--- src/rtl/dvi_tmds_tx.sv ---
// dvi_tmds_tx: DVI TMDS 8b/10b pixel encoder; DVI_TX_PATTERN_EN adds a colour-bar generator with an I_pattern select.
module dvi_tmds_enc (
  input  logic       clk_i,
  input  logic       rst_ni,
  input  logic       de_i,
  input  logic [1:0] c_i,
  input  logic [7:0] d_i,
  output logic [9:0] q_o
);
  logic [8:0]        qm_d, qm_q;
  logic [1:0]        c_q;
  logic              de_q, xnor_sel;
  logic [3:0]        n1_d;
  logic [9:0]        q_d, q_q, tok;
  logic signed [4:0] cnt_d, cnt_q, diff;
  logic              cpos, cneg, dpos, dneg;
  always_comb begin
    n1_d = 4'($countones(d_i));
    xnor_sel = n1_d > 4'd4 || (n1_d == 4'd4 && !d_i[0]);
    qm_d = '0;
    qm_d[0] = d_i[0];
    for (int i = 1; i < 8; i++) qm_d[i] = qm_d[i-1] ^ d_i[i] ^ xnor_sel;
    qm_d[8] = !xnor_sel;
  end
  // n1 - n0 over q_m[7:0] is 2*n1 - 8
  assign diff = $signed({4'($countones(qm_q[7:0])), 1'b0} - 5'd8);
  assign tok  = c_q == 2'b00 ? 10'b1101010100 :
                c_q == 2'b01 ? 10'b0010101011 :
                c_q == 2'b10 ? 10'b0101010100 : 10'b1010101011;
  always_comb begin
    cpos = !cnt_q[4] && |cnt_q;
    cneg = cnt_q[4];
    dpos = !diff[4] && |diff;
    dneg = diff[4];
    q_d = {1'b0, qm_q[8], qm_q[7:0]};
    cnt_d = cnt_q - {3'b0, !qm_q[8], 1'b0} + diff;
    if (!de_q) begin
      q_d = tok;
      cnt_d = '0;
    end else if (!(|cnt_q) || !(|diff)) begin
      q_d = {!qm_q[8], qm_q[8], qm_q[8] ? qm_q[7:0] : ~qm_q[7:0]};
      cnt_d = qm_q[8] ? cnt_q + diff : cnt_q - diff;
    end else if ((cpos && dpos) || (cneg && dneg)) begin
      q_d = {1'b1, qm_q[8], ~qm_q[7:0]};
      cnt_d = cnt_q + {3'b0, qm_q[8], 1'b0} - diff;
    end
  end
  always_ff @(posedge clk_i or negedge rst_ni) begin
    if (!rst_ni) begin
      qm_q  <= '0;
      c_q   <= '0;
      de_q  <= 1'b0;
      q_q   <= 10'b1101010100;
      cnt_q <= '0;
    end else begin
      qm_q  <= qm_d;
      c_q   <= c_i;
      de_q  <= de_i;
      q_q   <= q_d;
      cnt_q <= cnt_d;
    end
  end
  assign q_o = q_q;
endmodule

module dvi_tmds_tx #(
  parameter bit HS_POL = 1'b1,
  parameter bit VS_POL = 1'b1
) (
  input  logic       I_rgb_clk,
  input  logic       I_rst_n,
  input  logic       I_rgb_vs,
  input  logic       I_rgb_hs,
  input  logic       I_rgb_de,
  input  logic [7:0] I_rgb_r,
  input  logic [7:0] I_rgb_g,
  input  logic [7:0] I_rgb_b,
`ifdef DVI_TX_PATTERN_EN
  input  logic       I_pattern,
`endif
  output logic [9:0] O_tmds_ch0,
  output logic [9:0] O_tmds_ch1,
  output logic [9:0] O_tmds_ch2,
  output logic [9:0] O_tmds_clk
);
  logic [7:0] r, g, b;
`ifdef DVI_TX_PATTERN_EN
  logic [10:0] px_q;
  always_ff @(posedge I_rgb_clk or negedge I_rst_n) begin
    if (!I_rst_n) px_q <= '0;
    else px_q <= I_rgb_de ? px_q + 11'd1 : '0;
  end
  // bar index px_q[8:6]: bit2 kills green, bit1 kills red, bit0 kills blue
  assign r = I_pattern ? {8{!px_q[7]}} : I_rgb_r;
  assign g = I_pattern ? {8{!px_q[8]}} : I_rgb_g;
  assign b = I_pattern ? {8{!px_q[6]}} : I_rgb_b;
`else
  assign r = I_rgb_r;
  assign g = I_rgb_g;
  assign b = I_rgb_b;
`endif
  assign O_tmds_clk = 10'b0000011111;
  dvi_tmds_enc u_ch0 (.clk_i(I_rgb_clk), .rst_ni(I_rst_n), .de_i(I_rgb_de),
                      .c_i({I_rgb_vs ^ !VS_POL, I_rgb_hs ^ !HS_POL}), .d_i(b), .q_o(O_tmds_ch0));
  dvi_tmds_enc u_ch1 (.clk_i(I_rgb_clk), .rst_ni(I_rst_n), .de_i(I_rgb_de),
                      .c_i(2'b00), .d_i(g), .q_o(O_tmds_ch1));
  dvi_tmds_enc u_ch2 (.clk_i(I_rgb_clk), .rst_ni(I_rst_n), .de_i(I_rgb_de),
                      .c_i(2'b00), .d_i(r), .q_o(O_tmds_ch2));
endmodule

--- config.mk ---
export PLATFORM = asap7
export DESIGN_NAME = dvi_tmds_tx
export DESIGN_NICKNAME = d
export VERILOG_FILES = /design/src/rtl/dvi_tmds_tx.sv
export SDC_FILE = /design/constraint.sdc
export NUM_CORES = 1
export LEC_CHECK = 0
export BUFFER_PORTS_ARGS = -buffer_cell BUFx4_ASAP7_75t_R
export CAP_MARGIN = 40
export CORE_UTILIZATION = 50
export CORNER = BC
export DETAILED_ROUTE_END_ITERATION = 8
export GPL_ROUTABILITY_DRIVEN = 0
export HOLD_SLACK_MARGIN = 3.0
export PLACE_DENSITY = 0.74
export SLEW_MARGIN = 10
export SYNTH_ARGS = -nofsm -noshare
export SYNTH_HDL_FRONTEND = slang
export SYNTH_SLANG_ARGS = --single-unit
--- constraint.sdc ---
# times in ps, capacitances in fF
create_clock -name I_rgb_clk -period 1380 [get_ports I_rgb_clk]
set_clock_uncertainty 20 [all_clocks]
set_input_delay 276 -clock I_rgb_clk [delete_from_list [all_inputs] [get_ports I_rgb_clk]]
set_output_delay 276 -clock I_rgb_clk [all_outputs]
set_load 0.5 [all_outputs]
==> results of run 1 <==
==> metal layers <==
| layer | up-vias | global-route usage |
|---|---|---|
| M7 | - | 0 |
| M6 | 0 | 0 |
| M5 | 0 | 0.0253 |
| M4 | 48 | 0.0247 |
| M3 | 222 | 0.150 |
| M2 | 2553 | 0.151 |
| M1 | 1674 | - |
==> layout by cell type, fill, tap and decap left out, types with 14 or more instances in the layout <==
| cell type | instances |
|---|---|
| FAx1 | 33 |
| BUFx4 | 67 |
| XNOR2x2 | 54 |
| TIEHIx1 | 77 |
| AND2x2 | 25 |
| OR2x2 | 21 |
| DFFASRHQNx1 | 72 |
| AO21x1 | 22 |
| NAND2x1 | 31 |
| INVx1 | 76 |
| XOR2x2 | 40 |
| NOR2x1 | 14 |
==> synth_stat cells (all sizes together) (2+ instances only) <==
cell type,number
OR2,21
XNOR2,66
OA211,11
NAND2,31
INV,76
XOR2,41
FA,33
AOI221,4
AOI211,5
OA21,8
OR3,5
AO221,3
AOI21,6
AO21,24
DFFASRHQN,72
NAND3,3
BUF,21
AO22,2
AND3,7
MAJ,12
AND4,4
AND2,25
OAI21,11
NOR2,14
==> per-stage QoR <==
stage | instance area [um^2] | utilization | instances | setup slack [ps]
2_1_floorplan | 80.9 | - | 592 | 841
3_3_place_gp | 87.6 | 0.583 | 719 | 814
3_5_place_dp | 87.6 | 0.583 | 719 | 810
4_1_cts | 89.0 | 0.593 | 734 | 825
5_1_grt | 89.0 | 0.593 | 734 | 802
6_report | 89.0 | 0.593 | 734 | 824
==> area by class of cell <==
cell class	instances	share of cell area
clock buffers	10	0.0123
multi-input cells	341	0.503
tie cells	82	0.0403
clock inverters	5	0.00442
inverters	76	0.0373
flip-flops and latches	72	0.307
well taps	90	0.0295
repair buffers	58	0.0665
==> cell families after synthesis <==
group | count (synthesis)
AOI/OAI and AO/OA | 77
xor gates and xnor gates | 107
adders and majority gates | 45
buffers and inverters | 97
DFF | 72
other | 2
and+or+nand+nor | 112
==> final timing paths <==
path	cells past startpoint	from	slack, ps	end
worst max-delay path	11	u_ch1.qm_q[7]	824	u_ch1.cnt_q[4]
worst min-delay path	2	u_ch1.qm_q[3]	33	u_ch1.q_o[3]
worst max register to register	11	u_ch1.qm_q[7]	824	u_ch1.cnt_q[4]
worst min register to register	2	u_ch1.qm_q[3]	33	u_ch1.q_o[3]
max in group asynchronous	1	I_rst_n	1041	u_ch0.q_o[2]
min in group asynchronous	1	I_rst_n	230	u_ch1.qm_q[0]
==> registers in the layout, summed over array words and instances (netlist names), 9 cells and up <==
register,count
u_ch1.qm_q,9
u_ch2.qm_q,9
u_ch0.qm_q,9
u_ch0.q_o,10
u_ch2.q_o,10
u_ch1.q_o,10
==> worst reg2reg max path: cells and delay by family (launching register included) <==
kind / cells / stage delay, ps
fa+ha+maj: 5 / 337
simple gates: 2 / 53
flops: 1 / 52
compound gates: 2 / 34
xor+xnor: 1 / 28
buf+inv: 1 / 16
==> results.md, run 1 <==
* M3 wire len at 611 um
* Crit-path max FO at 5
* Slew headroom at 0.456
* Cell mode on critical path: FAx1
* Compound-Gate Fraction of Synth Area at 0.117
* Vias in the first global route at 4434
* Synth cell types at 37
* Crit Path Class: register to register
* Wl on M2 at 399 um
* Clock-pin slew on the worst setup and hold paths at 18 ps
* FFs w/ async S/R, synth at 1.00
* Mean Syn Cell Area at 0.151 um^2
* Synth Flop Type: DFFASRHQNx1
* Sequential share of the synthesized area at 0.353
* Worst hold path type: register to register
* Detailed-placement wirelength estimate at 929 um
* Final WL at 1150 um
* Largest family of logic cells by synthesized area: XOR/XNOR gates
* Buffers on Ports at 58
* # H-tree levels at 3
* First-pass GRT wire length at 1980 um
* ANT nets after route at 0
* Die X at 14.4 um
* Inserted Diodes at 0
* Critical-path top delay cell: FAx1
* Clock latency on the worst-skew pair at 47 ps
* Peak Freq at 1800 MHz
* Register area at 27.3 um^2
* Synth top area share at 0.353
* Top cells by area, synth: DFFASRHQNx1, XNOR2x2, FAx1
* Worst-Margin Slew at 174 ps
* Yosys Warn Count at 1
* DRT iter0 DRCs at 148
* Delay-heaviest family, CP: adder cells
* Root buffer cell: BUFx4
* Pins over their slew limit at 0
* Post-CTS setup buffer count at 0
* # fillers at 763
* Critical Path, Cell by Cell: XOR2x2 -> FAx1 -> INVx1 -> FAx1 -> FAx1 -> FAx1 -> FAx1 -> AND2x2 -> OA211x2 -> OR4x1 -> AOI221x1
* GRT Util Overall at 0.0719
* # setup viols final at 0
* Critical Path RT at 1391 ps
* Initial Util at 0.515
* DRT Pass-1 Iters at 3
* DR DRC count at 0
* Clock Path Buffers at 2
* Fin crit period at 556 ps
* Via count at 4497
* CTS resizes at 0
* Boundary pin count at 69
* Vias per cell at 6.13
* Die Height at 14.4 um
* CTS Hold Bufs at 0
* Simple-gate share of the synthesized area at 0.131
* XOR/XNOR Fraction of Synth Area at 0.224
* Run status: finished, final reports clean
* Area of the multi-input gates at 44.8 um^2
* Critical Path End Type: register
* Unrepaired setup endpoints after global routing: no
* DR WL/cell at 1.57 um
* Cell taking the most area after synthesis: DFFASRHQNx1
* Gr ovfl total at 0
* CTS buffer count at 9
* Final Hold Fails at 0
* Num rows at 45
* Max layer used: M5
* Adder-cell share of the synthesized area at 0.107
* #FFs+latches synth at 72
* CTS sink count at 72
* Buffer and inverter count on the worst path at 1
* CP Launch Type: register
* Core area at 150 um^2
* Final nets at 702
* CP peak stage delay at 110 ps
* Largest net degree at the start of global routing at 73
* Arrival time worst endpoint at 567 ps
* Syn Inst Count at 512
* CTS tree: done
* Part of the cycle the worst path needs at 0.403
* Max-Cap Viols at 0
* Layout area overhead at 15.1%
* Setup TNS at 0 ps
* Share of layout cells above drive strength 1 at 0.384
* M4 WL at 97 um
* Hold slack at 33.4 ps
* DIE AREA at 208 um^2
* Mapped Area at 77.4 um^2
Power of run 1 is left out: the tool's default activity adds up to more than one toggle a clock period on the data nets, which glitch-free logic cannot reach.
==> run 2, diff against run 1 <==
==> constraint.sdc (replaced) <==
# times in ps, capacitances in fF
create_clock -name I_rgb_clk -period 540 [get_ports I_rgb_clk]
set_clock_uncertainty 20 [all_clocks]
set_input_delay 108 -clock I_rgb_clk [delete_from_list [all_inputs] [get_ports I_rgb_clk]]
set_output_delay 108 -clock I_rgb_clk [all_outputs]
set_load 0.5 [all_outputs]
==> run 2 against run 1 <==
Net effect: register-to-register slack lost 780 ps; sequential share of layout area fell by 0.27 points; sequential cell count did not move; cell count up 0.54%; die area is the same; setup slack lost 780 ps; critical path depth grew 1; first-iteration DRC count is 19% lower; global-route usage rose by 0.24 points; utilization rose by 0.52 points; highest routed layer unchanged.
==> results.md, run 2 (synthesis gave the netlist of run 1 again) <==
* Max-Cap Viols at 0 (unchanged)
* Num rows at 45 (unchanged)
* Via count at 4449 (-1.1%)
* CTS buffer count at 9 (unchanged)
* Clock Path Buffers at 2 (unchanged)
* Setup TNS at 0 ps (unchanged)
* Critical path launch point: u_ch1.qm_q[7]
* Buffers on Ports at 58 (unchanged)
* Min-delay src: u_ch1.qm_q[4]
* CTS tree: done
* Inserted Diodes at 0 (unchanged)
* Critical-path top delay cell: FAx1
* Core area at 150 um^2 (unchanged)
* Final Hold Fails at 0 (unchanged)
* Buffer and inverter count on the worst path at 2 (+1)
* Boundary pin count at 69 (unchanged)
* CP Launch Type: register
* DR WL/cell at 1.60 um (+2.0%)
* Largest net degree at the start of global routing at 73 (unchanged)
* DRT Pass-1 Iters at 4 (+1)
* ANT nets after route at 0 (unchanged)
* Worst hold path type: register to register
* Final nets at 705 (+0.43%)
* # fillers at 780 (+2.2%)
* DRT iter0 DRCs at 120 (-19%)
* Crit-path max FO at 5 (unchanged)
* Die X at 14.4 um (unchanged)
* Crit Path Class: register to register
* Final WL at 1180 um (+2.5%)
* Reg-to-Reg Start: u_ch1.qm_q[7]
* Vias per cell at 6.03 (-1.6%)
* Slew headroom at 0.416 (-0.0397)
* Critical Path RT at 552 ps (-839 ps)
* Run status: finished, final reports clean
* Detailed-placement wirelength estimate at 953 um (+2.6%)
* Die Height at 14.4 um (unchanged)
* Hold Path Stages at 2 (unchanged)
* CP peak stage delay at 85 ps (-25 ps)
* Commonest non-fill, non-tap cell in the layout: TIEHIx1
* Pins over their slew limit at 0 (unchanged)
* Clock-pin slew on the worst setup and hold paths at 18 ps (about the same)
* CTS sink count at 72 (unchanged)
* First-pass GRT wire length at 2010 um (+1.4%)
* GRT Util Overall at 0.0743 (+0.00241)
* # setup viols final at 0 (unchanged)
* DIE AREA at 208 um^2 (unchanged)
* Gr ovfl total at 0 (unchanged)
* Delay-heaviest family, CP: adder cells
* Critical Path Stages at 12 (+1)
* Share of layout cells above drive strength 1 at 0.387 (+0.00381)
* Peak Freq at 2010 MHz (+12%)
* Reg2reg path depth at 12 (+1)
* Root buffer cell: BUFx4
* DR DRC count at 0 (unchanged)
* CTS Hold Bufs at 0 (unchanged)
* Vias in the first global route at 4426 (-0.18%)
* Critical Path, Cell by Cell: XOR2x2 -> FAx1 -> INVx1 -> FAx1 -> BUFx3 -> FAx1 -> FAx1 -> FAx1 -> AND2x2 -> OA211x2 -> OR4x1 -> AOI221x1
* Clock latency on the worst-skew pair at 48 ps (about the same)
* Cell mode on critical path: FAx1
* Critical Path End Type: register
* Worst-Margin Slew at 187 ps (+12.7 ps)
* # H-tree levels at 3 (unchanged)
* Initial Util at 0.515 (unchanged)
* Arrival time worst endpoint at 509 ps (-57 ps)
* CTS resizes at 0 (unchanged)
* Unrepaired setup endpoints after global routing: no
* Post-CTS setup buffer count at 0 (unchanged)
* Layout area overhead at 16.1%
* Part of the cycle the worst path needs at 0.920 (+0.518)
* Fin crit period at 497 ps (-58.5 ps)
* Most frequent cells in the layout: TIEHIx1, INVx1, DFFASRHQNx1, BUFx4, XNOR2x2
==> run 2: changes by cell type in the layout (fill, tap and decap cells not counted), sizes merged <==
cell / change
INV: -3
BUF: +7
==> run 2: path summary, 6_finish.rpt <==
kind                       slack, ps              to
min                               34    u_ch1.q_o[4]
max reg2reg                       43  u_ch1.cnt_q[4]
min reg2reg                       34    u_ch1.q_o[4]
min in group asynchronous         60    u_ch1.q_o[3]
max in group asynchronous        350    u_ch1.q_o[9]
max                               43  u_ch1.cnt_q[4]
==> run 2: tightest hold or removal path: stages, from the launching register on <==
cell and delay (ps):
DFFASRHQNx1 46, XOR2x2 19, NAND2x1 6
==> run 2: per-layer routing <==
metal	global-route usage	share of wire	routed length, um	up-vias
M1	-	-	-	1685
M2	0.157	0.34	403	2503
M3	0.150	0.53	623	209
M4	0.0270	0.088	104	52
M5	0.0303	0.043	51	0
M6	0	0	0	0
M7	0	0	0	-
==> run 2: final cells by class <==
| class | instances | area (um^2) | area share |
|---|---|---|---|
| multi-input combinational | 341 | 44.8 | 0.499 |
| sequential | 72 | 27.3 | 0.304 |
| timing repair buffer | 61 | 6.18 | 0.0688 |
| tie | 82 | 3.59 | 0.0399 |
| inverter | 76 | 3.32 | 0.0370 |
| tap | 90 | 2.62 | 0.0292 |
| clock buffer | 14 | 1.81 | 0.0201 |
| clock inverter | 2 | 0.204 | 0.00227 |
==> run 2: through the flow <==
stage	instances	setup slack, ps	hold WS, ps	area [um^2]	utilization
final	738	43.0	33.9	89.8	0.598
after CTS	738	43.6	34.2	89.8	0.598
after detailed placement	722	47.0	35.0	87.8	0.584
after floorplan	592	31.7	27.4	80.9	-
after global placement	722	55.1	35.1	87.8	0.584
after global routing	738	21.5	36.4	89.8	0.598
Power of run 2 is left out for the same reason.
